File: src/rtl/jtag_dr_chain_if.sv
// jtag_dr_chain_if: serial and parallel signals between the TAP side and
// the JTAG register chain. Clock and reset stay plain ports on the chain.
interface jtag_dr_chain_if #(
  parameter int IR_W  = 4,
  parameter int DBG_W = 32
);
  logic             TDI;
  logic [3:0]       state;
  logic [DBG_W-1:0] dbg_rdata;
  logic             TDO;
  logic             tdo_en;
  logic [IR_W-1:0]  ir;
  logic [DBG_W-1:0] dbg_wdata;
  logic             dbg_wr;

  // TAP / debug side: drives state, TDI and capture data, observes the rest
  modport master (
    output TDI, state, dbg_rdata,
    input  TDO, tdo_en, ir, dbg_wdata, dbg_wr
  );

  // register chain side
  modport slave (
    input  TDI, state, dbg_rdata,
    output TDO, tdo_en, ir, dbg_wdata, dbg_wr
  );
endinterface

File: src/rtl/jtag_dr_chain.sv
// jtag_dr_chain: instruction register plus BYPASS / IDCODE / debug data
// registers, sequenced by the 4-bit TAP state.
// Optional feature macro JTAG_IDCODE_EN: when defined, the IDCODE register
// exists, code 1 selects it and ir resets to 1. When undefined, code 1 falls
// to BYPASS and ir resets to all ones.
module jtag_dr_chain #(
  parameter int          IR_W       = 4,
  parameter int          DBG_W      = 32,
  parameter logic [31:0] IDCODE_VAL = 32'h1000_0001
) (
  input  logic           TCK,
  input  logic           TRST,
  jtag_dr_chain_if.slave bus
);

  localparam logic [3:0] ST_TLR      = 4'h0;
  localparam logic [3:0] ST_CAP_DR   = 4'h3;
  localparam logic [3:0] ST_SHIFT_DR = 4'h4;
  localparam logic [3:0] ST_UPD_DR   = 4'h8;
  localparam logic [3:0] ST_CAP_IR   = 4'hA;
  localparam logic [3:0] ST_SHIFT_IR = 4'hB;
  localparam logic [3:0] ST_UPD_IR   = 4'hF;

  localparam logic [IR_W-1:0] IR_DBG    = IR_W'(8);
  localparam logic [IR_W-1:0] IR_BYPASS = {IR_W{1'b1}};

`ifdef JTAG_IDCODE_EN
  localparam logic [IR_W-1:0] IR_IDCODE = IR_W'(1);
  localparam logic [IR_W-1:0] IR_RESET  = IR_IDCODE;
`else
  localparam logic [IR_W-1:0] IR_RESET  = IR_BYPASS;
`endif

  logic [IR_W-1:0]  r_ir;
  logic [IR_W-1:0]  r_ir_shift;
  logic             r_bypass;
  logic [DBG_W-1:0] r_dbg_sr;
  logic [DBG_W-1:0] r_dbg_wdata;
  logic             r_dbg_wr;

  logic             w_sel_dbg;
  logic             w_sel_idcode;
  logic             w_sel_bypass;
  logic             w_idcode_lsb;
  logic             w_tdo;

  assign w_sel_dbg    = (r_ir == IR_DBG);
  assign w_sel_bypass = !w_sel_dbg && !w_sel_idcode;

`ifdef JTAG_IDCODE_EN
  logic [31:0] r_idcode_sr;

  assign w_sel_idcode = (r_ir == IR_IDCODE);
  assign w_idcode_lsb = r_idcode_sr[0];

  // IDCODE register: capture the fixed ID, shift when selected
  always_ff @(posedge TCK) begin
    if (TRST) begin
      r_idcode_sr <= '0;
    end else if (w_sel_idcode) begin
      if (bus.state == ST_CAP_DR)
        r_idcode_sr <= IDCODE_VAL;
      else if (bus.state == ST_SHIFT_DR)
        r_idcode_sr <= {bus.TDI, r_idcode_sr[31:1]};
    end
  end
`else
  logic w_unused_idcode;

  // the ID value has no register to live in without the feature
  assign w_unused_idcode = ^IDCODE_VAL;
  assign w_sel_idcode    = 1'b0;
  assign w_idcode_lsb    = 1'b0;
`endif

  // IR, BYPASS and debug data register sequencing; dbg_wr defaults low so
  // it is a single-edge pulse after each debug update
  always_ff @(posedge TCK) begin
    r_dbg_wr <= 1'b0;
    if (TRST) begin
      r_ir        <= IR_RESET;
      r_ir_shift  <= '0;
      r_bypass    <= 1'b0;
      r_dbg_sr    <= '0;
      r_dbg_wdata <= '0;
    end else begin
      case (bus.state)
        ST_TLR:      r_ir       <= IR_RESET;
        ST_CAP_IR:   r_ir_shift <= IR_W'(1);
        ST_SHIFT_IR: r_ir_shift <= {bus.TDI, r_ir_shift[IR_W-1:1]};
        ST_UPD_IR:   r_ir       <= r_ir_shift;
        ST_CAP_DR: begin
          if (w_sel_bypass) r_bypass <= 1'b0;
          if (w_sel_dbg)    r_dbg_sr <= bus.dbg_rdata;
        end
        ST_SHIFT_DR: begin
          if (w_sel_bypass) r_bypass <= bus.TDI;
          if (w_sel_dbg)    r_dbg_sr <= {bus.TDI, r_dbg_sr[DBG_W-1:1]};
        end
        ST_UPD_DR: begin
          if (w_sel_dbg) begin
            r_dbg_wdata <= r_dbg_sr;
            r_dbg_wr    <= 1'b1;
          end
        end
        default: ;
      endcase
    end
  end

  // serial output mux: LSB of whichever register is shifting
  always_comb begin
    w_tdo = 1'b0;
    case (bus.state)
      ST_SHIFT_IR: w_tdo = r_ir_shift[0];
      ST_SHIFT_DR: begin
        if (w_sel_dbg)         w_tdo = r_dbg_sr[0];
        else if (w_sel_idcode) w_tdo = w_idcode_lsb;
        else                   w_tdo = r_bypass;
      end
      default: ;
    endcase
  end

  assign bus.TDO       = w_tdo;
  assign bus.tdo_en    = (bus.state == ST_SHIFT_IR) || (bus.state == ST_SHIFT_DR);
  assign bus.ir        = r_ir;
  assign bus.dbg_wdata = r_dbg_wdata;
  assign bus.dbg_wr    = r_dbg_wr;

endmodule
File: src/flat_wrapper.sv
// flat-port wrapper written by rule: the top's interface ports become plain ports
module jtag_dr_chain_flat 
#(
  parameter int          IR_W       = 4,
  parameter int          DBG_W      = 32,
  parameter logic [31:0] IDCODE_VAL = 32'h1000_0001
)
  (TCK, TRST, bus_TDI, bus_state, bus_dbg_rdata, bus_TDO, bus_tdo_en, bus_ir, bus_dbg_wdata, bus_dbg_wr);
  jtag_dr_chain_if #(.IR_W(IR_W), .DBG_W(DBG_W)) bus_i ();
  input  logic TCK;
  input  logic TRST;
  input wire logic [$bits(bus_i.TDI)-1:0] bus_TDI;
  input wire logic [$bits(bus_i.state)-1:0] bus_state;
  input wire logic [$bits(bus_i.dbg_rdata)-1:0] bus_dbg_rdata;
  output wire logic [$bits(bus_i.TDO)-1:0] bus_TDO;
  output wire logic [$bits(bus_i.tdo_en)-1:0] bus_tdo_en;
  output wire logic [$bits(bus_i.ir)-1:0] bus_ir;
  output wire logic [$bits(bus_i.dbg_wdata)-1:0] bus_dbg_wdata;
  output wire logic [$bits(bus_i.dbg_wr)-1:0] bus_dbg_wr;
  assign bus_i.TDI = bus_TDI;
  assign bus_i.state = bus_state;
  assign bus_i.dbg_rdata = bus_dbg_rdata;
  assign bus_TDO = bus_i.TDO;
  assign bus_tdo_en = bus_i.tdo_en;
  assign bus_ir = bus_i.ir;
  assign bus_dbg_wdata = bus_i.dbg_wdata;
  assign bus_dbg_wr = bus_i.dbg_wr;
  jtag_dr_chain #(.IR_W(IR_W), .DBG_W(DBG_W), .IDCODE_VAL(IDCODE_VAL)) u_core (.TCK(TCK), .TRST(TRST), .bus(bus_i));
endmodule
File: config.mk
export PLATFORM = asap7
export DESIGN_NAME = jtag_dr_chain_flat
export DESIGN_NICKNAME = d
export VERILOG_FILES = /design/src/rtl/jtag_dr_chain_if.sv /design/src/rtl/jtag_dr_chain.sv /design/src/flat_wrapper.sv
export SDC_FILE = /design/constraint.sdc
export NUM_CORES = 1
export LEC_CHECK = 0
export BUFFER_PORTS_ARGS = -buffer_cell BUFx4_ASAP7_75t_R
export CAP_MARGIN = 5
export CORE_MARGIN = 1.5
export CORE_UTILIZATION = 40
export CORNER = TC
export DETAILED_ROUTE_END_ITERATION = 10
export PLACE_DENSITY = 0.64
export SLEW_MARGIN = 30
export SYNTH_ARGS = -nofsm -noshare
export SYNTH_HDL_FRONTEND = slang
export SYNTH_SLANG_ARGS = --single-unit
File: constraint.sdc
# times in ps, capacitances in fF
create_clock -name TCK -period 250 [get_ports TCK]
set_input_delay 50 -clock TCK [delete_from_list [all_inputs] [get_ports TCK]]
set_output_delay 50 -clock TCK [all_outputs]
set_load 2 [all_outputs]
==> metrics.txt, run 1 <==
outcome complete, but fails checks; failing checks negative setup slack; YS warnings 1; Reg area 21.58 µm²; Max Clock Skew 3.677 ps; # setup viols final 33; fin crit share 1.202; Gate power share 0.086; Leak 79.32 nW; placed insts 568; Avg WL per Cell 2.100 µm; CP startpoint u_core.bus.ir[1]$_SDFFE_PP1P_; HPWL Detailed 830.4 µm; Highest Clock Rate 3328 MHz; number of CTS-inserted buffers 9; Synth Net Count 462; nets 553; Max Buffers Root-to-Sink 2; Root Buffer BUFx4; Cells after Synth 423; RSZ-0062 raised after global routing yes; Routed M4 length 125 µm; Fill cells 654; Sink Count 74; die area 207.1 µm²; Routed WL 1.260 mm; sequential share of power 0.521; CTS tree done; max cap viols 0; Worst Hold End u_core.r_ir_shift[2]$_SDFFE_PP0P_; Hold Fails Final Rpt 0; Worst setup EP type primary output; most frequent cells in the layout BUFx4, AO21x1, DFFHQNx1, INVx1, OA211x2; share of cells above drive strength 1 0.4517; Yosys cell types 25; multi-input logic area 23.66 µm²; hold depth 2; placed cell area 61.70 µm²; Buffers on Ports 77; synthesized area 51.91 µm²; pin count of the biggest net entering global routing 39; commonest non-fill, non-tap cell in the layout BUFx4; worst-path cell chain INVx2 > OR4x1 > NAND2x1 > AO33x2 > BUFx6f; critical path fanouts, max 3; Die Wd 14.39 µm; Crit Path Category reg -> out; Core ar. 125.5 µm²; Worst path slowest cell DFFHQNx1; GP Congestion 0.5088; Setup Total Neg Slack -350.5 ps; DRC 0; Final Worst Setup Slack -50.50 ps; Worst Path Buf+Inv 2; worst skew pair latency 63 ps; total grt overflow 0; Sw Pwr 0.0001503 W; total global-route track usage 0.07040; pwr dens 10,080 mW/mm²; crit-path leading delay family flip-flops; CTS H-Tree Depth 3; Req. time, crit path 200 ps; # IOs 78; M3 WL 584 µm; clock-pin slew on the worst setup and hold paths 23 ps; Rel. slew slack 0.8265; Initial DRC Count 109; die height 14.39 µm; Final ANT Viol Nets 0; DRT M2 WL 498 µm; Synth Register Bits 74; Final Instance Area 66.81 µm²; row count 41; post-route insts no fill 600; Tightest Pin Transition 55.52 ps; CP startpoint kind register; Switching Share 0.2233; FF-to-FF setup slack -11 ps; Pins Over Slew Limit 0; Hold WC Path Type in -> reg; vias in the first global route 3,780; clock share of power 0.393; vias per cell 7.000; internal power 0.0005227 W; Starting Density 0.4135; VDD IR max 0.003075 V; Avg Cell Area, Syn 0.1227 µm²; Worst EP arrival 251 ps; worst r2r dst u_core.r_dbg_sr[21]$_SDFFE_PP0P_; hold_sp TRST; Seq/Total Area, Yosys 0.4157; first-pass GRT wire length 1.912 mm; vias post-DR 4,200; drt pass-1 iters 4; R2R cell count 7; Final min period 300.5 ps; Ant. Diodes 0; FF-to-FF Start u_core.bus.ir[1]$_SDFFE_PP1P_; Critical Path Max Stage Delay 65 ps; Syn-to-layout area delta 28.71%
==> final cells by class <==
cell class / instances / area share
clock buffer: 15 / 0.02903
timing repair buffer: 120 / 0.2078
multi-input combinational: 234 / 0.3542
sequential: 74 / 0.3230
inverter: 75 / 0.05020
tap: 82 / 0.03579
==> flip-flops by register name (all words and copies together) (netlist names) <==
| name | flops |
|---|---|
| u_core.bus.dbg_wr | 1 |
| u_core.bus.ir | 4 |
| u_core.r_ir_shift | 4 |
| u_core.r_bypass | 1 |
| u_core.r_dbg_sr | 32 |
| u_core.bus.dbg_wdata | 32 |
==> cells by family (layout without fill, tap and decap cells) <==
group / count (synthesis) / in the layout / share of synthesized area
flip-flops: 74 / 74 / 0.4157
buffers and inverters: 115 / 210 / 0.1295
AND/OR/NAND/NOR: 61 / 61 / 0.1118
AO/OA/AOI/OAI: 173 / 173 / 0.3430
==> metal layers <==
metal | vias to the layer above | GRT usage | part of all wire
M4 | 61 | 0.02471 | 0.099
M3 | 292 | 0.1327 | 0.46
M5 | 0 | 0.02505 | 0.041
M7 | - | 0 | 0
M1 | 1633 | - | -
M2 | 2214 | 0.1630 | 0.40
M6 | 0 | 0 | 0
==> stage by stage <==
stage	setup slack, ps	power, W	utilization	hold slack [ps]
3_5_place_dp	2.027	0.0004231	0.4915	62.83
3_3_place_gp	6.074	0.0004229	0.4915	62.12
2_1_floorplan	2.677	0.0003979	-	59.28
4_1_cts	-51.85	0.0006738	0.5127	7.437
5_1_grt	-59.62	0.0006882	0.5322	5.830
6_report	-50.50	0.0006731	0.5322	9.609
==> Yosys cell counts <==
cell / instances / area (µm²)
AO21x1: 77 / 6.736
INVx1: 75 / 3.281
DFFHQNx1: 74 / 21.58
OA211x2: 64 / 7.465
AND3x1: 36 / 3.149
BUFx2: 24 / 1.750
AO21x2: 20 / 2.041
BUFx3: 10 / 0.8748
NAND2x1: 8 / 0.6998
AO22x1: 4 / 0.5249
BUFx6f: 4 / 0.5832
AND4x1: 3 / 0.3062
AOI21x1: 3 / 0.3499
NOR2x1: 3 / 0.2624
OR2x2: 3 / 0.2624
OR3x1: 3 / 0.2624
AND2x2: 2 / 0.1750
BUFx4f: 2 / 0.2333
NOR3x2: 2 / 0.5832
AO32x1: 1 / 0.1166
AO33x2: 1 / 0.1458
AOI211x1: 1 / 0.1750
AOI22x1: 1 / 0.1458
OA21x2: 1 / 0.1021
OR4x1: 1 / 0.1021
==> power groups by stage <==
stage                     sequential (W)  combinational (W)  clock (W)
after global routing            0.000350          0.0000607   0.000277
after floorplan                 0.000365          0.0000325          0
after detailed placement        0.000366          0.0000576          0
final                           0.000350          0.0000581   0.000265
after CTS                       0.000351          0.0000582   0.000265
after global placement          0.000366          0.0000574          0
==> worst max path at each step <==
stage                                                  endpoint  slack (ps)  cells after the start
after detailed placement  u_core.bus.dbg_wdata[17]$_SDFFE_PP0P_           2                      6
final                                                   bus_TDO         -51                      5
after global placement    u_core.bus.dbg_wdata[11]$_SDFFE_PP0P_           6                      6
after floorplan                                         bus_TDO           3                      6
after CTS                                               bus_TDO         -52                      5
after global routing                                    bus_TDO         -60                      5
==> worst reg2reg max path, stage by stage (launching register included) <==
cell and delay (ps):
DFFHQNx1 65, INVx2 12, OR4x1 46, BUFx3 26, BUFx12f 22, NOR3x2 30, BUFx6f 29, AO21x1 20
==> repair_timing <==
item,in CTS,in global routing
setup buffers,4,7
pin swaps,3,8
gates cloned,0,9
setup endpoints to repair,1,62
hold buffers,0,0
resized for setup,6,28
(Power assumes the default switching activity.)
==> run 2: changes to the inputs <==
==> constraint.sdc (replaced) <==
# times in ps, capacitances in fF
create_clock -name TCK -period 250 [get_ports TCK]
set_input_delay 0 -clock TCK [delete_from_list [all_inputs] [get_ports TCK]]
set_output_delay 0 -clock TCK [all_outputs]
set_load 2 [all_outputs]
==> run 2 against run 1 <==
Net effect: the flow still finishes with violations (negative setup slack); die area unchanged; combinational power increased by 17%; core utilization decreased by 0.26 points; fmax increased by 14%; sequential power about the same; global-route usage increased by 0.15 points; via count increased by 2.7%; wire length decreased by 4.7%; worst hold slack got worse by 6.3 ps; flip-flop and latch count unchanged; sequential share of layout area increased by 0.16 points; clock skew decreased by 0.16 ps; largest cell class unchanged; largest power group unchanged.
==> metrics.txt, run 2 (same netlist as run 1, synthesis figures left out) <==
Pins Over Slew Limit 0; GR Layer Usage M3 0.1460; Root Buffer BUFx4; Tightest Pin Transition 81.32 ps; pin count of the biggest net entering global routing 41; Req. time, crit path 250 ps; Max Buffers Root-to-Sink 2; # IOs 78; DRT M2 WL 460 µm; M3 WL 591 µm; VDD IR max 0.003111 V; Final Instance Area 66.48 µm²; Initial DRC Count 124; Worst setup EP type primary output; Sink Count 74; share of cells above drive strength 1 0.4800; Max Clock Skew 3.513 ps; CP startpoint kind register; total global-route track usage 0.07190; M2 usage 0.1567; vias in the first global route 4,081; clock-pin slew on the worst setup and hold paths 22 ps; Routed M4 length 92 µm; Ant. Diodes 0; Final ANT Viol Nets 0; sequential share of power 0.567; die height 14.39 µm; Worst EP arrival 263 ps; total power 0.0006181 W; Buffers on Ports 77; Final min period 263.1 ps; Fill cells 681; first-pass GRT wire length 1.967 mm; # setup viols final 1; Die Wd 14.39 µm; DP Worst Slack 15.21 ps; vias per cell 6.823; row count 41; outcome complete, but fails checks; Setup Total Neg Slack -13.08 ps; Sw Pwr 0.0001433 W; failing checks negative setup slack; Crit Path Category reg -> out; internal power 0.0004747 W; Syn-to-layout area delta 28.09%; global route hottest layer M2; Highest Clock Rate 3801 MHz; vias post-DR 4,312; clock share of power 0.323; DRC 0; Core ar. 125.5 µm²; Switching Share 0.2318; Starting Density 0.4135; Avg WL per Cell 1.900 µm; critical path fanouts, max 3; max cap viols 0; CTS tree done; number of CTS-inserted buffers 9; M4 GRT Util 0.01943; Leak 72.32 nW; most frequent cells in the layout BUFx4, AO21x1, INVx1, DFFHQNx1, OA211x2; pwr dens 9297 mW/mm²; worst skew pair latency 62 ps; Hold WC Path Type in -> reg; GP Congestion 0.5182; Hold Fails Final Rpt 0; RSZ-0062 raised after global routing yes; Final Worst Setup Slack -13.08 ps; fin crit share 1.052; Hold WS 3.345 ps; total grt overflow 0; nets 586; die area 207.1 µm²; HPWL Detailed 808.8 µm; Rel. slew slack 0.7459; commonest non-fill, non-tap cell in the layout BUFx4; placed cell area 60.51 µm²; Gate power share 0.110; Routed WL 1.201 mm; CTS H-Tree Depth 3; drt pass-1 iters 3
run 2: changes by cell type in the layout (fill, tap and decap cells not counted), sizes merged:
| cell | previous run | this run |
|---|---|---|
| BUF | 135 | 167 |
run 2: repair_timing:
item                       4_1_cts  5_1_grt
setup endpoints to repair        1       16
gates resized for setup          5        3
setup buffers                    6        0
hold buffers                    48        5
hold endpoints to repair        37        5
pin swaps                        2        0
gates cloned                     0        0
run 2: path summary, 6_finish.rpt:
check                                     from  cells after the start  slack, ps                          endpoint
min                           bus_dbg_rdata[2]                      4          3   u_core.r_dbg_sr[2]$_SDFFE_PP0P_
min reg2reg  u_core.r_ir_shift[2]$_SDFFE_PP0P_                      2         71     u_core.bus.ir[2]$_SDFFE_PP1P_
max              u_core.bus.ir[0]$_SDFFE_PP1P_                      6        -13                           bus_TDO
max reg2reg      u_core.bus.ir[0]$_SDFFE_PP1P_                      6          6  u_core.r_dbg_sr[11]$_SDFFE_PP0P_
run 2: routing by layer:
layer  vias up  part of all wire
M7           -                 0
M6           0                 0
M5           0             0.047
M4          54             0.077
M3         224              0.49
M2        2336              0.38
M1        1698                 -
run 2: critical path, cell delays in order, from the launching register on:
cell,delay (ps)
DFFHQNx1,60
INVx1,15
OR4x1,46
BUFx6f,23
NAND2x2,8
AO33x2,32
BUFx6f,18
run 2: power groups by stage:
stage	registers, W	logic, W	clock network, W
CTS	0.000351	0.0000671	0.000203
floorplan	0.000365	0.0000325	0
global placement	0.000365	0.0000543	0
global route	0.000350	0.0000714	0.000212
detailed placement	0.000365	0.0000544	0
finish	0.000351	0.0000682	0.000199
run 2: per-stage QoR:
| step | utilization | instances |
|---|---|---|
| floorplan | - | 423 |
| CTS | 0.5256 | 627 |
| global route | 0.5296 | 632 |
| finish | 0.5296 | 632 |
| detailed placement | 0.4820 | 559 |
| global placement | 0.4820 | 559 |
run 2: final cells by class:
class                   count  area, µm²  share of cell area
repair buffers            153      14.16              0.2129
clock buffers              14      1.327             0.01996
multi-input cells         234      23.74              0.3570
flip-flops and latches     74      21.58              0.3246
inverters                  75      3.295             0.04956
well taps                  82      2.391             0.03596
==> run 3: changes to the inputs <==
- BUFFER_PORTS_ARGS: -buffer_cell BUFx4_ASAP7_75t_R -> -buffer_cell BUFx2_ASAP7_75t_R
==> run 3 against run 2 <==
Net effect: sequential power about the same; power rose by 8.6%; fmax is 1.6% lower; final cell count up 3.8%; clock power rose by 28%; critical path depth unchanged; clock skew up 1.1 ps; wire length rose by 3.2%; worst hold slack improved by 0.29 ps; critical path type unchanged; the run still ends with negative setup slack unresolved; largest cell class unchanged; design area down 0.20%; register-to-register slack improved by 2 ps.
==> metrics.txt, run 3 (same netlist as run 1, synthesis figures left out) <==
outcome complete, but fails checks; failing checks negative setup slack; Tightest Pin Transition 76.95 ps; max cap viols 0; Avg WL per Cell 1.889 µm; die area 207.1 µm²; DRC 0; post-route insts no fill 656; first-pass GRT wire length 1.940 mm; Starting Density 0.4135; Rel. slew slack 0.7595; HPWL Detailed 817.5 µm; Pins Over Slew Limit 0; Die Wd 14.39 µm; DRT M2 WL 483 µm; Ant. Diodes 0; total global-route track usage 0.07221; Req. time, crit path 250 ps; Max Buffers Root-to-Sink 2; Buffers on Ports 77; GR Layer Usage M3 0.1400; die height 14.39 µm; vias post-DR 4,419; GP Congestion 0.5296; Fill cells 681; Hold WC Path Type in -> reg; total grt overflow 0; Highest Clock Rate 3740 MHz; most frequent cells in the layout BUFx2, AO21x1, INVx1, DFFHQNx1, OA211x2; # IOs 78; Sink Count 74; VDD IR max 0.003289 V; Final ANT Viol Nets 0; Syn-to-layout area delta 27.84%; CP startpoint kind register; Routed WL 1.239 mm; Worst setup EP type primary output; total power 0.0006712 W; Final Worst Setup Slack -17.37 ps; pwr dens 10,120 mW/mm²; pin count of the biggest net entering global routing 39; M2 usage 0.1587; vias per cell 6.736; Routed M4 length 106 µm; vias in the first global route 4,092; Worst EP arrival 267 ps; share of cells above drive strength 1 0.4983; M4 GRT Util 0.02490; M3 WL 586 µm; critical path fanouts, max 3; RSZ-0062 raised after global routing yes; global route hottest layer M2; CTS H-Tree Depth 3; placed insts 561; commonest non-fill, non-tap cell in the layout BUFx2; worst skew pair latency 64 ps; Hold Fails Final Rpt 0; Crit Path Category reg -> out; nets 608; fin crit share 1.069; # setup viols final 1; Final min period 267.4 ps; row count 41; Core ar. 125.5 µm²; Root Buffer BUFx4; CTS tree done; drt pass-1 iters 3; Max Clock Skew 4.624 ps; Initial DRC Count 109; clock-pin slew on the worst setup and hold paths 24 ps; number of CTS-inserted buffers 9; Leak 69.20 nW
[run 3: cell count changes in the layout (fill, tap and decap cells not counted), sizes merged]
cell and change:
BUF +24
[run 3: path summary, 6_finish.rpt]
check	to	slack (ps)	cells past startpoint	startpoint
worst max-delay path	bus_TDO	-17	6	u_core.bus.ir[2]$_SDFFE_PP1P_
worst min-delay path	u_core.r_ir_shift[3]$_SDFFE_PP0P_	4	4	bus_state[0]
worst max register to register	u_core.r_dbg_sr[12]$_SDFFE_PP0P_	7	6	u_core.bus.ir[2]$_SDFFE_PP1P_
worst min register to register	u_core.bus.ir[2]$_SDFFE_PP1P_	70	2	u_core.r_ir_shift[2]$_SDFFE_PP0P_
[run 3: layout make-up]
type,instances,area (µm²),share of cell area
tap,82,2.391,0.03604
sequential,74,21.58,0.3252
clock buffer,16,1.866,0.02813
inverter,75,3.295,0.04966
multi-input combinational,234,23.62,0.3560
timing repair buffer,175,13.60,0.2050
[run 3: metal layers]
metal,up-vias,part of all wire
M2,2354,0.39
M6,0,0
M3,250,0.47
M5,0,0.050
M4,71,0.086
M1,1744,-
M7,-,0
[run 3: critical path: stages (launching register included)]
cell and delay (ps):
DFFHQNx1 62, INVx1 15, OR4x1 45, BUFx6f 22, NAND2x1 9, AO33x2 32, BUFx6f 18
[run 3: per-stage QoR]
stage / utilization / cell area [µm²] / worst slack (ps) / hold slack [ps] / setup TNS, ps
2_1_floorplan: - / 51.90 / 24.18 / 23.04 / 0
3_3_place_gp: 0.4646 / 58.32 / 11.68 / 28.95 / 0
3_5_place_dp: 0.4646 / 58.32 / 11.00 / 29.18 / 0
4_1_cts: 0.5269 / 66.15 / -16.15 / 2.035 / -16.15
5_1_grt: 0.5286 / 66.35 / -27.26 / 0.2148 / -27.26
6_report: 0.5286 / 66.35 / -17.37 / 3.640 / -17.37
[run 3: timing repair]
action / CTS / global route
resized for setup: 4 / 5
setup buffers: 4 / 0
hold buffers: 75 / 0
cloned: 0 / 0
endpoints found under the setup margin: 1 / 25
pin swaps: 3 / 1
hold endpoints to repair: 37 / 0
[run 3: report_power, final]
group          internal (W)  leakage (nW)  switching (W)
sequential         0.000349          16.2    0.000000835
clock              0.000133          2.34       0.000121
combinational     0.0000348          50.7      0.0000318
total              0.000518          69.2       0.000153
